## config.mk

```make
export PLATFORM = asap7
export DESIGN_NAME = usbls_rx_token_decoder
export DESIGN_NICKNAME = d
export VERILOG_FILES = /design/src/rtl/usbls_pkg.sv /design/src/rtl/usbls_rx_crc5.sv /design/src/rtl/usbls_rx_token_decoder.sv
export SDC_FILE = /design/constraint.sdc
export NUM_CORES = 1
export LEC_CHECK = 0
export ABC_AREA = 0
export BUFFER_PORTS_ARGS = -buffer_cell BUFx2_ASAP7_75t_R
export CAP_MARGIN = 10
export CORE_ASPECT_RATIO = 2
export CORE_MARGIN = 1.5
export CORE_UTILIZATION = 63
export CORNER = BC
export CTS_BUF_LIST = BUFx8_ASAP7_75t_R BUFx16f_ASAP7_75t_R
export DETAILED_ROUTE_END_ITERATION = 8
export GPL_TIMING_DRIVEN = 0
export PLACE_DENSITY = 0.83
export SYNTH_ARGS = -nofsm -noshare
export SYNTH_HDL_FRONTEND = slang
export SYNTH_SLANG_ARGS = --single-unit
```

## constraint.sdc

```tcl
# times in ps, capacitances in fF
create_clock -name clk -period 380 [get_ports clk]
set_input_delay 57 -clock clk [delete_from_list [all_inputs] [get_ports clk]]
set_output_delay 57 -clock clk [all_outputs]
set_load 1 [all_outputs]
```

## src/rtl/usbls_pkg.sv

```systemverilog
// Shared definitions for the USB low-speed receive token path: token PID
// codes, CRC5 constants, field geometry and the decoder FSM encoding.
package usbls_pkg;

    localparam logic [3:0] PID_OUT   = 4'b0001;
    localparam logic [3:0] PID_IN    = 4'b1001;
    localparam logic [3:0] PID_SETUP = 4'b1101;
    localparam logic [3:0] PID_SOF   = 4'b0101;

    localparam logic [4:0] CRC5_POLY     = 5'b00101;
    localparam logic [4:0] CRC5_INIT     = 5'h1F;
    localparam logic [4:0] CRC5_RESIDUAL = 5'b01100;

    // Bit counts used by the decoder bit counter.
    localparam logic [4:0] PID_BITS   = 5'd8;
    localparam logic [4:0] FIELD_BITS = 5'd11;
    localparam logic [4:0] BODY_BITS  = 5'd16;

    typedef enum logic [1:0] {
        ST_IDLE = 2'd0,
        ST_PID  = 2'd1,
        ST_BODY = 2'd2,
        ST_DROP = 2'd3
    } rx_state_e;

    // One serial CRC5 step: shift left, fold in the polynomial on feedback.
    function automatic logic [4:0] crc5_step(input logic [4:0] c, input logic din);
        logic fb;
        fb = c[4] ^ din;
        crc5_step = {c[3:0], 1'b0} ^ (fb ? CRC5_POLY : 5'b00000);
    endfunction

    // True for the four token-class PID nibbles.
    function automatic logic is_token_pid(input logic [3:0] nib);
        case (nib)
            PID_OUT, PID_IN, PID_SETUP, PID_SOF: is_token_pid = 1'b1;
            default:                             is_token_pid = 1'b0;
        endcase
    endfunction

endpackage

```

## src/rtl/usbls_rx_crc5.sv

```systemverilog
// Serial CRC5 over the token body. init (re)loads the seed and wins over en;
// en advances the register by one received bit.
module usbls_rx_crc5
    import usbls_pkg::*;
(
    input  logic       clk,
    input  logic       rst_n,
    input  logic       init,
    input  logic       en,
    input  logic       din,
    output logic [4:0] crc
);

    logic [4:0] crc_d;
    logic [4:0] crc_q;

    // Next CRC value: seed on init, step on en, otherwise hold.
    always_comb begin
        crc_d = crc_q;
        if (init) begin
            crc_d = CRC5_INIT;
        end else if (en) begin
            crc_d = crc5_step(crc_q, din);
        end else begin
            crc_d = crc_q;
        end
    end

    // CRC register, seeded value out of reset.
    always_ff @(posedge clk or negedge rst_n) begin
        if (!rst_n) begin
            crc_q <= CRC5_INIT;
        end else begin
            crc_q <= crc_d;
        end
    end

    assign crc = crc_q;

endmodule

```

## src/rtl/usbls_rx_token_decoder.sv

```systemverilog
// USB low-speed receive token decoder. Consumes the unstuffed LSB-first bit
// stream, assembles PID, the 11-bit ADDR/ENDP (or SOF frame) field and CRC5,
// checks PID complement, CRC residual and body length, and publishes one
// registered result per token packet the cycle after EOP.
module usbls_rx_token_decoder
    import usbls_pkg::*;
#(
    parameter bit ADDR_FILTER = 1'b1
) (
    input  logic        clk,
    input  logic        rst_n,
    input  logic        rx_sop,
    input  logic        rx_bit_valid,
    input  logic        rx_bit,
    input  logic        rx_eop,
    input  logic [6:0]  dev_addr,
    output logic        tok_valid,
    output logic [3:0]  tok_pid,
    output logic [6:0]  tok_addr,
    output logic [3:0]  tok_endp,
    output logic [10:0] tok_frame,
    output logic        tok_match,
    output logic        tok_crc_err,
    output logic        tok_pid_err,
    output logic        tok_len_err
);

    rx_state_e   state_q, state_d, state_eff;
    logic [4:0]  cnt_q, cnt_d, cnt_eff;
    logic [7:0]  pid_q, pid_d, pid_eff;
    logic        pid_err_q, pid_err_d, pid_err_eff;
    logic        len_q, len_d, len_eff;
    logic [10:0] field_q, field_d, field_eff;

    logic        crc_en_s;
    logic [4:0]  crc_s;
    logic [4:0]  crc_eff;
    logic        emit_s;
    logic        len_err_s;
    logic        crc_err_s;
    logic        match_s;

    logic        tok_valid_q, tok_valid_d;
    logic [3:0]  tok_pid_q, tok_pid_d;
    logic [10:0] tok_field_q, tok_field_d;
    logic        tok_match_q, tok_match_d;
    logic        tok_crc_err_q, tok_crc_err_d;
    logic        tok_pid_err_q, tok_pid_err_d;
    logic        tok_len_err_q, tok_len_err_d;

    usbls_rx_crc5 u_crc5 (
        .clk   (clk),
        .rst_n (rst_n),
        .init  (rx_sop),
        .en    (crc_en_s),
        .din   (rx_bit),
        .crc   (crc_s)
    );

    // Bit consumption for the current state; the *_eff values describe the
    // packet after this cycle's bit, before EOP or SOP are considered.
    always_comb begin
        state_eff   = state_q;
        cnt_eff     = cnt_q;
        pid_eff     = pid_q;
        pid_err_eff = pid_err_q;
        len_eff     = len_q;
        field_eff   = field_q;
        crc_en_s    = 1'b0;
        case (state_q)
            ST_IDLE: begin
                state_eff = ST_IDLE;
            end
            ST_PID: begin
                if (rx_bit_valid) begin
                    pid_eff = {rx_bit, pid_q[7:1]};
                    if (cnt_q == (PID_BITS - 5'd1)) begin
                        cnt_eff     = 5'd0;
                        pid_err_eff = (pid_eff[7:4] != ~pid_eff[3:0]);
                        state_eff   = is_token_pid(pid_eff[3:0]) ? ST_BODY : ST_DROP;
                    end else begin
                        cnt_eff = cnt_q + 5'd1;
                    end
                end else begin
                    state_eff = ST_PID;
                end
            end
            ST_BODY: begin
                if (rx_bit_valid) begin
                    if (cnt_q == BODY_BITS) begin
                        // Bit 17: too long, result is still owed at EOP.
                        len_eff   = 1'b1;
                        state_eff = ST_DROP;
                    end else begin
                        crc_en_s = 1'b1;
                        cnt_eff  = cnt_q + 5'd1;
                        if (cnt_q < FIELD_BITS) begin
                            field_eff[cnt_q[3:0]] = rx_bit;
                        end else begin
                            field_eff = field_q;
                        end
                    end
                end else begin
                    state_eff = ST_BODY;
                end
            end
            ST_DROP: begin
                state_eff = ST_DROP;
            end
            default: begin
                state_eff = ST_IDLE;
            end
        endcase
    end

    // EOP handling, result computation and SOP restart.
    always_comb begin
        crc_eff   = crc_en_s ? crc5_step(crc_s, rx_bit) : crc_s;
        len_err_s = len_eff | (cnt_eff != BODY_BITS);
        crc_err_s = len_err_s | (crc_eff != CRC5_RESIDUAL);
        match_s   = ADDR_FILTER ? (field_eff[6:0] == dev_addr) : 1'b1;
        emit_s    = 1'b0;
        state_d   = state_eff;
        cnt_d     = cnt_eff;
        pid_d     = pid_eff;
        pid_err_d = pid_err_eff;
        len_d     = len_eff;
        field_d   = field_eff;
        if (rx_eop) begin
            case (state_eff)
                ST_BODY: emit_s = 1'b1;
                ST_DROP: emit_s = len_eff;
                default: emit_s = 1'b0;
            endcase
            state_d = ST_IDLE;
        end else begin
            state_d = state_eff;
        end
        if (rx_sop) begin
            state_d   = ST_PID;
            cnt_d     = 5'd0;
            pid_d     = 8'h00;
            pid_err_d = 1'b0;
            len_d     = 1'b0;
            field_d   = 11'd0;
        end else begin
            cnt_d = cnt_eff;
        end
    end

    // Output registers: pulse valid on emit, fields hold between results.
    always_comb begin
        tok_valid_d   = emit_s;
        tok_pid_d     = tok_pid_q;
        tok_field_d   = tok_field_q;
        tok_match_d   = tok_match_q;
        tok_crc_err_d = tok_crc_err_q;
        tok_pid_err_d = tok_pid_err_q;
        tok_len_err_d = tok_len_err_q;
        if (emit_s) begin
            tok_pid_d     = pid_eff[3:0];
            tok_field_d   = field_eff;
            tok_match_d   = match_s;
            tok_crc_err_d = crc_err_s;
            tok_pid_err_d = pid_err_eff;
            tok_len_err_d = len_err_s;
        end else begin
            tok_valid_d = 1'b0;
        end
    end

    // Packet state registers.
    always_ff @(posedge clk or negedge rst_n) begin
        if (!rst_n) begin
            state_q   <= ST_IDLE;
            cnt_q     <= 5'd0;
            pid_q     <= 8'h00;
            pid_err_q <= 1'b0;
            len_q     <= 1'b0;
            field_q   <= 11'd0;
        end else begin
            state_q   <= state_d;
            cnt_q     <= cnt_d;
            pid_q     <= pid_d;
            pid_err_q <= pid_err_d;
            len_q     <= len_d;
            field_q   <= field_d;
        end
    end

    // Result registers.
    always_ff @(posedge clk or negedge rst_n) begin
        if (!rst_n) begin
            tok_valid_q   <= 1'b0;
            tok_pid_q     <= 4'h0;
            tok_field_q   <= 11'd0;
            tok_match_q   <= 1'b0;
            tok_crc_err_q <= 1'b0;
            tok_pid_err_q <= 1'b0;
            tok_len_err_q <= 1'b0;
        end else begin
            tok_valid_q   <= tok_valid_d;
            tok_pid_q     <= tok_pid_d;
            tok_field_q   <= tok_field_d;
            tok_match_q   <= tok_match_d;
            tok_crc_err_q <= tok_crc_err_d;
            tok_pid_err_q <= tok_pid_err_d;
            tok_len_err_q <= tok_len_err_d;
        end
    end

    assign tok_valid   = tok_valid_q;
    assign tok_pid     = tok_pid_q;
    assign tok_addr    = tok_field_q[6:0];
    assign tok_endp    = tok_field_q[10:7];
    assign tok_frame   = tok_field_q;
    assign tok_match   = tok_match_q;
    assign tok_crc_err = tok_crc_err_q;
    assign tok_pid_err = tok_pid_err_q;
    assign tok_len_err = tok_len_err_q;

endmodule

```

==> results of run 1 <==
## final cells by class
cell class | count | area [um^2] | area share (%)
plain buffers | 29 | 2.92 | 5.16
clock buffers | 5 | 0.875 | 1.55
clock inverters | 3 | 0.175 | 0.310
inverters | 48 | 2.19 | 3.87
multi-input cells | 220 | 22.3 | 39.5
flip-flops and latches | 53 | 20.1 | 35.6
well taps | 90 | 2.62 | 4.64
tie cells | 53 | 2.32 | 4.10
repair buffers | 41 | 2.99 | 5.29
## layer usage
| metal | share of wire, % | routed length, um |
|---|---|---|
| M3 | 59 | 580 |
| M4 | 8.2 | 81 |
| M7 | 0 | 0 |
| M5 | 5.3 | 53 |
| M6 | 0 | 0 |
| M2 | 28 | 275 |
## stage by stage
step,area [um^2],setup slack (ps),power [W],instances,utilization (%)
after floorplan,49.8,153,0.000208,403,-
after global placement,55.5,141,0.000227,534,74.8
after detailed placement,55.5,140,0.000228,534,74.8
after CTS,56.5,139,0.000357,542,76.2
after global routing,56.5,132,0.000369,542,76.2
final,56.5,137,0.000357,542,76.2
## registers in the layout, indices dropped and copies added, names as in the netlist
name         count
tok_pid          4
field_q         11
tok_pid_err      1
pid_q            8
tok_frame       11
tok_valid        1
pid_err_q        1
state_q          2
u_crc5.crc       5
tok_crc_err      1
tok_len_err      1
cnt_q            5
len_q            1
tok_match        1
## worst max path at each step
stage                            to    startpoint  cells after the start
after floorplan           tok_match  rx_bit_valid                      8
after global placement    tok_match  rx_bit_valid                      8
after detailed placement  tok_match  rx_bit_valid                      8
after CTS                 tok_match      cnt_q[0]                      8
after global routing      tok_match      cnt_q[0]                      8
final                     tok_match      cnt_q[0]                      8
## worst max-delay path, stage by stage, from the launching register on
cell         delay, ps
DFFASRHQNx1         52
BUFx6f              22
NOR2x2               8
AND4x2              35
NAND2x1             16
AO221x2             40
INVx6               13
OA21x2              17
AO32x2              20
## cells in the final DEF (no fill, tap or decap), drive strengths merged, types with 2 or more instances in the layout
| cell | synthesis | layout |
|---|---|---|
| OR3 | 13 | 13 |
| AO21 | 34 | 34 |
| AND2 | 21 | 21 |
| AO32 | 2 | 2 |
| AND3 | 14 | 14 |
| XOR2 | 4 | 4 |
| OA21 | 11 | 11 |
| NAND3 | 2 | 2 |
| XNOR2 | 6 | 6 |
| OR2 | 5 | 5 |
| NOR2 | 28 | 28 |
| AOI22 | 3 | 3 |
| OR5 | 2 | 2 |
| AOI21 | 3 | 3 |
| OA211 | 17 | 17 |
| AND4 | 9 | 9 |
| TIEHI | 1 | 53 |
| OR4 | 6 | 6 |
| AND5 | 7 | 7 |
| OAI21 | 2 | 2 |
| DFFASRHQN | 53 | 53 |
| BUF | 29 | 75 |
| NAND2 | 28 | 28 |
| INV | 48 | 51 |
## power breakdown
part	switching (W)	total (W)	internal (W)
Combinational	0.0000407	0.0000728	0.0000321
Sequential	0.00000456	0.000152	0.000148
Clock	0.0000693	0.000132	0.0000628
Total	0.000115	0.000357	0.000243
## logic make-up (layout without fill, tap and decap cells)
logic type      after synthesis  count (layout)  synth area share (%)
compound gates               74              74                  16.4
xor+xnor                     10              10                  3.37
flops                        53              53                  42.2
buf+inv                      77             126                  10.7
simple gates                136             136                  27.2
other cells                   1              53                0.0919
==> impl_metrics.json, run 1 <==
{
  "status": "complete, no violations",
  "fillers": 444,
  "start_util_pct": 64.2,
  "worst_setup_path_start_kind": "flip-flop",
  "ys_types": 39,
  "r2r-end": "tok_match",
  "synth_most_common_cell": "DFFASRHQNx1",
  "min_path_cells": 2,
  "num-nets-final": 464,
  "portBuffers": 41,
  "netlist.area_leader.share_pct": 42.2,
  "drtPass1Iterations": 4,
  "grt_setup_unrepaired": "no",
  "setup_viol": 0,
  "r2r_cells": 8,
  "maxSlewViolCount": 0,
  "hp-start": "rx_eop",
  "cts_root_buf": "BUFx8",
  "row_count": 45,
  "syn_area_per_cell_um2": 0.136,
  "gr-total-overflow": 0,
  "cts_resized": 0,
  "core-area_um2": 74.1,
  "syn2layout_area_growth_pct": 18.8,
  "crit_required_ps": 405,
  "die-height_um": 15.3,
  "place_congestion": 0.521,
  "drive_gt1_share_pct": 35.0,
  "clock_latency_ps": 38,
  "grt_pass1_vias": 3271,
  "syn-cell-area_um2": 47.6,
  "synthTopCellsByCount": "DFFASRHQNx1 (53), INVx1 (46), NAND2x1 (27), NOR2x1 (27), AO21x1 (25)",
  "r2r-start": "cnt_q[0]",
  "drc": 0,
  "grt_pass1_wl_mm": 1.59,
  "cts_buffer_depth": 2,
  "cts_tree": "done",
  "viasPerCell": 6.42,
  "cts_buffers": 5,
  "ys.flop_type": "DFFASRHQNx1",
  "vias": 3480,
  "routed_wl_um": 991,
  "fmax_mhz": 4120,
  "ctsHtreeMaxLevel": 2,
  "antenna_cells": 0,
  "grt_use_total_pct": 8.87,
  "postSynth.asyncResetShare_pct": 100,
  "ys_seq_elements": 53,
  "synth_area_leader_cell": "DFFASRHQNx1",
  "fin_crit_sh_pct": 63.9,
  "crit_type": "reg -> reg",
  "ant_nets": 0,
  "path_max_fanout": 10,
  "hold_buffers": 0,
  "dpl.hpwl_um": 764,
  "hold_violations": 0,
  "p_leak_nw": 30.4,
  "die_w_um": 9.14,
  "whs_endpoint": "state_q[1]",
  "finalCriticalPeriod_ps": 243,
  "drt_iter0_markers": 61,
  "synth_warnings": 1,
  "peakVddDrop_mv": 2.71,
  "cp-end-kind": "flip-flop",
  "grt-busiest-layer": "M3",
  "wl_per_cell_um": 1.83,
  "io_pins": 44,
  "netlist_top_cells_area": "DFFASRHQNx1 (42%), NAND2x1 (5.0%), NOR2x1 (5.0%), AO21x1 (4.6%), INVx1 (4.2%)",
  "reg2reg_setup_slack_ps": 137,
  "critPathArrivalTime_ps": 267,
  "grtUsagem3_pct": 21.9,
  "hold_slack_ps": 25.2,
  "postCtsSetupRepairBufs": 0,
  "fp.dieArea_um2": 140,
  "grt_start_max_net_pins": 54,
  "grtUsagem4_pct": 1.48,
  "hold_class": "in -> reg",
  "netlist_instances": 351,
  "max-slew-margin-rel_pct": 38.2,
  "max_cap_violations": 0,
  "cellPowerDensity_nw_per_um2": 6320,
  "clock_skew_ps": 2.77,
  "grt_util_m2_pct": 15.2,
  "path_clk_slew_ps": 15,
  "cts_num_sinks": 53,
  "worstMarginPinSlew_ps": 198,
  "fin_setup_tns_ps": 0,
  "ys_seq_area_share_pct": 42.2
}
Power figures use the tool's default switching activity.
==> run 2, diff against run 1 <==
--- a/config.mk
+++ b/config.mk
@@ -10,12 +10,12 @@
 export CAP_MARGIN = 10
 export CORE_ASPECT_RATIO = 2
 export CORE_MARGIN = 1.5
-export CORE_UTILIZATION = 63
+export CORE_UTILIZATION = 59
 export CORNER = BC
 export CTS_BUF_LIST = BUFx8_ASAP7_75t_R BUFx16f_ASAP7_75t_R
 export DETAILED_ROUTE_END_ITERATION = 8
 export GPL_TIMING_DRIVEN = 0
-export PLACE_DENSITY = 0.83
+export PLACE_DENSITY = 0.78
 export SYNTH_ARGS = -nofsm -noshare
 export SYNTH_HDL_FRONTEND = slang
 export SYNTH_SLANG_ARGS = --single-unit
==> constraint.sdc (replaced) <==
# times in ps, capacitances in fF
create_clock -name clk -period 250 [get_ports clk]
set_input_delay 37.5 -clock clk [delete_from_list [all_inputs] [get_ports clk]]
set_output_delay 37.5 -clock clk [all_outputs]
set_load 1 [all_outputs]
==> run 2 against run 1 <==
  * Worst setup slack got worse by 130 ps
  * Maximum frequency rose by 0.11%
  * Die area rose by 5.0%
  * Core utilization down 4.1 points
  * Final cell count up 0.18%
  * Clock power up 58%
  * Via count is 2.2% lower
  * Wire length unchanged
  * Sequential power increased by 53%
  * Sequential cell count did not move
  * Non-clock buffer count is the same
  * Register-to-register slack lost 130 ps
  * Critical endpoint unchanged
  * Largest power group unchanged
  * Highest routed layer unchanged
==> impl_metrics.json, run 2 (synthesis gave the netlist of run 1 again) <==
{
  "finalWorstSetupSlack_ps": 7.60,
  "syn2layout_area_growth_pct": 19.0,
  "hold_slack_ps": 9.18,
  "hp-start": "rx_eop",
  "antenna_cells": 0,
  "fillers": 428,
  "die-height_um": 15.7,
  "hold_violations": 0,
  "ant_nets": 0,
  "gr-total-overflow": 0,
  "cts_buffer_depth": 2,
  "io_pins": 44,
  "max_cap_violations": 0,
  "cts_resized": 0,
  "ctsHtreeMaxLevel": 2,
  "status": "complete, no violations",
  "fin_setup_tns_ps": 0,
  "layout_common_cells": "BUFx2 (59), DFFASRHQNx1 (53), TIEHIx1 (53)",
  "crit_type": "reg -> reg",
  "fmax_mhz": 4130,
  "multi_input_area_um2": 22.3,
  "hold_buffers": 0,
  "num-nets-final": 464,
  "cts_num_sinks": 53,
  "final_common_cell": "BUFx2",
  "drt_iter0_markers": 66,
  "path_clk_slew_ps": 14,
  "max-slew-margin-rel_pct": 39.5,
  "path_max_fanout": 10,
  "row_count": 46,
  "r2r-start": "cnt_q[0]",
  "clock_latency_ps": 38,
  "core-area_um2": 78.5,
  "peakVddDrop_mv": 4.41,
  "worst_setup_path_start_kind": "flip-flop",
  "cts_tree": "done",
  "grt_setup_unrepaired": "no",
  "routed_wl_um": 991,
  "crit_start": "cnt_q[0]",
  "p_leak_nw": 30.5,
  "drc": 0,
  "setup_viol": 0,
  "drtPass1Iterations": 2,
  "worstMarginPinSlew_ps": 194,
  "finalCriticalPeriod_ps": 242,
  "critPathArrivalTime_ps": 267,
  "postCtsSetupRepairBufs": 0,
  "fp.dieArea_um2": 147,
  "pre_cts_ws_ps": 12.8,
  "crit_required_ps": 275,
  "seq_area_um2": 20.1,
  "maxSlewViolCount": 0,
  "grt_pass1_vias": 3193,
  "cellPowerDensity_nw_per_um2": 9740,
  "vias": 3404,
  "clock_skew_ps": 2.75,
  "cts_buffers": 5,
  "hold_class": "in -> reg",
  "portBuffers": 41,
  "drive_gt1_share_pct": 35.0,
  "grt_pass1_wl_mm": 1.57,
  "cts_root_buf": "BUFx8",
  "start_util_pct": 60.6,
  "viasPerCell": 6.27,
  "dpl.hpwl_um": 767,
  "die_w_um": 9.35,
  "grt_use_total_pct": 8.40,
  "cp-end-kind": "flip-flop",
  "wl_per_cell_um": 1.83,
  "fin_crit_sh_pct": 97.0,
  "grt_start_max_net_pins": 54,
  "place_congestion": 0.547,
  "power.total_w": 0.000552
}
run 2: worst max-delay path: stages, from the launching register on:
cell and delay, ps:
DFFASRHQNx1 52, BUFx6f 22, NOR2x2 8, AND4x2 35, NAND2x1 15, AO221x2 40, INVx6 13, OA21x2 18
AO32x2 20
run 2: layout make-up:
class	instances	share of cell area (%)
multi-input cells	220	39.5
flip-flops and latches	53	35.5
well taps	92	4.74
tie cells	53	4.09
clock buffers	6	1.85
inverters	48	3.86
plain buffers	29	5.15
clock inverters	1	0.0773
repair buffers	41	5.28
run 2: path summary, 6_finish.rpt:
kind                            endpoint  cells past startpoint  slack (ps)
setup / recovery               tok_match                      8           8
hold reg to reg              tok_crc_err                      1          39
max in group asynchronous  u_crc5.crc[0]                      1         146
setup reg to reg               tok_match                      8           8
min in group asynchronous   tok_frame[4]                      1          27
hold / removal                state_q[1]                      2           9
run 2: where the power goes:
group          switching (W)  internal (W)  total [W]
combinational      0.0000619     0.0000489   0.000111
clock              0.0000993      0.000110   0.000209
sequential        0.00000695      0.000225   0.000232
run 2: metal layers:
| layer | share of wire (%) | vias up | global-route usage, % | routed length [um] |
|---|---|---|---|---|
| M1 | - | 1308 | - | - |
| M2 | 31 | 1888 | 15.5 | 311 |
| M3 | 59 | 180 | 20.7 | 585 |
| M4 | 6.4 | 28 | 1.53 | 63 |
| M5 | 3.0 | 0 | 2.27 | 30 |
| M6 | 0 | 0 | 0 | 0 |
| M7 | 0 | - | 0 | 0 |
run 2: stage by stage:
stage / std cells / area [um^2] / util, %
floorplan: 403 / 49.8 / -
global placement: 536 / 55.5 / 70.8
detailed placement: 536 / 55.5 / 70.8
CTS: 543 / 56.6 / 72.1
global route: 543 / 56.6 / 72.1
finish: 543 / 56.6 / 72.1
==> run 3, diff against run 2 <==
--- a/config.mk
+++ b/config.mk
@@ -5,7 +5,7 @@
 export SDC_FILE = /design/constraint.sdc
 export NUM_CORES = 1
 export LEC_CHECK = 0
-export ABC_AREA = 0
+export ABC_AREA = 1
 export BUFFER_PORTS_ARGS = -buffer_cell BUFx2_ASAP7_75t_R
 export CAP_MARGIN = 10
 export CORE_ASPECT_RATIO = 2
==> run 3 against run 2 <==
  * Critical path depth rose by 2
  * Clock skew fell by 0.46 ps
  * Total power fell by 1.0%
  * Count of clock-buffer cells in the layout fell by 1
  * First-iteration DRC count fell by 41%
  * Clock power barely moved
  * Register-to-register slack improved by 2 ps
  * Sequential power barely moved
  * Synthesized cell count rose by 8.8%
==> impl_metrics.json, run 3 <==
{
  "grt_pass1_vias": 3327,
  "pwr-share-seq_pct": 42.0,
  "drive_gt1_share_pct": 25.6,
  "grt_setup_unrepaired": "no",
  "vias": 3381,
  "cellPowerDensity_nw_per_um2": 9030,
  "clock_skew_ps": 2.30,
  "grt_pass1_wl_mm": 1.58,
  "clkPwrFrac_pct": 38.0,
  "p_sw_share_pct": 33.7,
  "dpl.hpwl_um": 775,
  "synth_area_leader_cell": "DFFASRHQNx1",
  "p_sw_w": 0.000184,
  "ys_types": 33,
  "finalCriticalPeriod_ps": 240,
  "crit_start": "cnt_q[3]",
  "r2r-end": "tok_crc_err",
  "min_path_cells": 3,
  "pwr-share-comb_pct": 20.0,
  "viasPerCell": 5.82,
  "crit_required_ps": 275,
  "start_util_pct": 60.4,
  "synth_warnings": 1,
  "crit_type": "reg -> reg",
  "wl_per_cell_um": 1.66,
  "netlist.area_leader.share_pct": 39.3,
  "worstMarginPinSlew_ps": 199,
  "syn_area_per_cell_um2": 0.134,
  "die-height_um": 16.2,
  "die_w_um": 9.58,
  "syn2layout_area_growth_pct": 18.2,
  "fin_setup_tns_ps": 0,
  "cts_root_buf": "BUFx8",
  "max-slew-margin-rel_pct": 37.8,
  "fin_crit_sh_pct": 96.0,
  "path_max_fanout": 10,
  "hold_class": "in -> reg",
  "fmax_mhz": 4160,
  "critPathArrivalTime_ps": 266,
  "fp.dieArea_um2": 155,
  "layout_common_cells": "INVx1 (58), BUFx2 (56), NOR2x1 (55)",
  "io_pins": 44,
  "p_leak_nw": 30.8,
  "cts_buffer_depth": 2,
  "placed_area_um2": 59.2,
  "place_congestion": 0.542,
  "r2r-start": "cnt_q[3]",
  "netlist_top_cells_area": "DFFASRHQNx1 (39%), NOR2x1 (9.4%), OAI21x1 (6.2%), NAND2x1 (5.3%), AO21x1 (5.0%)",
  "reg2reg_setup_slack_ps": 10,
  "portBuffers": 41,
  "cts_resized": 0,
  "final_cell_area_um2": 60.5,
  "worst_setup_path_start_kind": "flip-flop",
  "ant_nets": 0,
  "wl_m3_um": 595,
  "top_layer_used": "M5",
  "status": "complete, no violations",
  "ys_seq_area_share_pct": 39.3,
  "maxSlewViolCount": 0,
  "num-nets-final": 497,
  "syn-cell-area_um2": 51.1,
  "hold_buffers": 0,
  "clock_latency_ps": 38,
  "postSynth.asyncResetShare_pct": 100,
  "path_clk_slew_ps": 15,
  "intPower_w": 0.000362,
  "hp-start": "rx_eop",
  "antenna_cells": 0,
  "m4_length_um": 52,
  "cts_tree": "done",
  "grt_use_total_pct": 8.00,
  "core-area_um2": 84.7,
  "grt_start_max_net_pins": 54,
  "drtPass1Iterations": 3,
  "hold_violations": 0,
  "synthTopCellsByCount": "INVx1 (57), NOR2x1 (55), DFFASRHQNx1 (53), NAND2x1 (31), AO21x1 (29)",
  "ys.flop_type": "DFFASRHQNx1",
  "ctsHtreeMaxLevel": 2,
  "row_count": 48,
  "gr-total-overflow": 0,
  "setup_viol": 0,
  "ys_seq_elements": 53,
  "routed_wl_um": 967,
  "synth_most_common_cell": "INVx1",
  "cts_num_sinks": 53,
  "pre_cts_ws_ps": 7.81,
  "cts_buffers": 5,
  "drc": 0,
  "max_cap_violations": 0,
  "finalWorstSetupSlack_ps": 9.90,
  "whs_endpoint": "state_q[1]",
  "peakVddDrop_mv": 3.25,
  "cp-end-kind": "flip-flop",
  "drt_iter0_markers": 39,
  "r2r_cells": 10,
  "netlist_instances": 382,
  "m2_length_um": 286,
  "final_common_cell": "INVx1"
}
==> run 3: timing repair <==
| item | CTS | global route |
|---|---|---|
| setup buffers | 0 | 2 |
| setup endpoints to repair | 0 | 4 |
| hold endpoints to repair | 0 | 0 |
==> run 3: power by group through the flow <==
stage          clock, W  combinational (W)  sequential (W)
2_1_floorplan         0          0.0000762        0.000234
3_3_place_gp          0           0.000108        0.000235
3_5_place_dp          0           0.000109        0.000235
4_1_cts        0.000211           0.000110        0.000230
5_1_grt        0.000218           0.000115        0.000230
6_report       0.000207           0.000109        0.000229
==> run 3: how the worst max path moves through the flow <==
stage | end | depth (start not counted)
after floorplan | tok_match | 9
after global placement | tok_crc_err | 10
after detailed placement | tok_crc_err | 10
after CTS | tok_crc_err | 10
after global routing | tok_crc_err | 10
final | tok_crc_err | 10
==> run 3: kinds of logic after synthesis <==
family | synth area share [%]
AND/OR/NAND/NOR | 29.6
buffers and inverters | 10.4
XOR/XNOR | 2.51
flip-flops | 39.3
AO/OA/AOI/OAI | 18.2
other | 0.0855
==> run 3: per-stage QoR <==
step	util (%)	hold WS, ps	cells	power, W
2_1_floorplan	-	11.7	434	0.000310
3_3_place_gp	69.9	47.9	571	0.000343
3_5_place_dp	69.9	48.2	571	0.000344
4_1_cts	71.2	16.0	579	0.000550
5_1_grt	71.4	16.6	581	0.000563
6_report	71.4	16.5	581	0.000546
==> run 3: layer usage <==
metal | global-route usage [%] | up-vias
M3 | 19.9 | 149
M7 | 0 | -
M2 | 14.4 | 1858
M1 | - | 1340
M5 | 2.26 | 0
M4 | 1.32 | 34
M6 | 0 | 0
==> run 3: area by class of cell <==
class,count,area (um^2)
Buffer,24,2.41
Inverter,63,2.92
Sequential cell,53,20.1
Timing Repair Buffer,43,3.16
Clock inverter,3,0.219
Fill cell,517,24.2
Clock buffer,5,0.875
Tie cell,53,2.32
Tap cell,96,2.80
Multi-Input combinational cell,241,25.7
==> run 3: critical path, cell delays in order, from the launching register on <==
cell	delay, ps
DFFASRHQNx1	58
INVx2	15
NOR2x1	16
NAND3x1	20
OAI21x1	20
INVx1	10
AOI21x1	11
BUFx6f	18
BUFx3	26
OAI21x1	15
NAND2x1	12
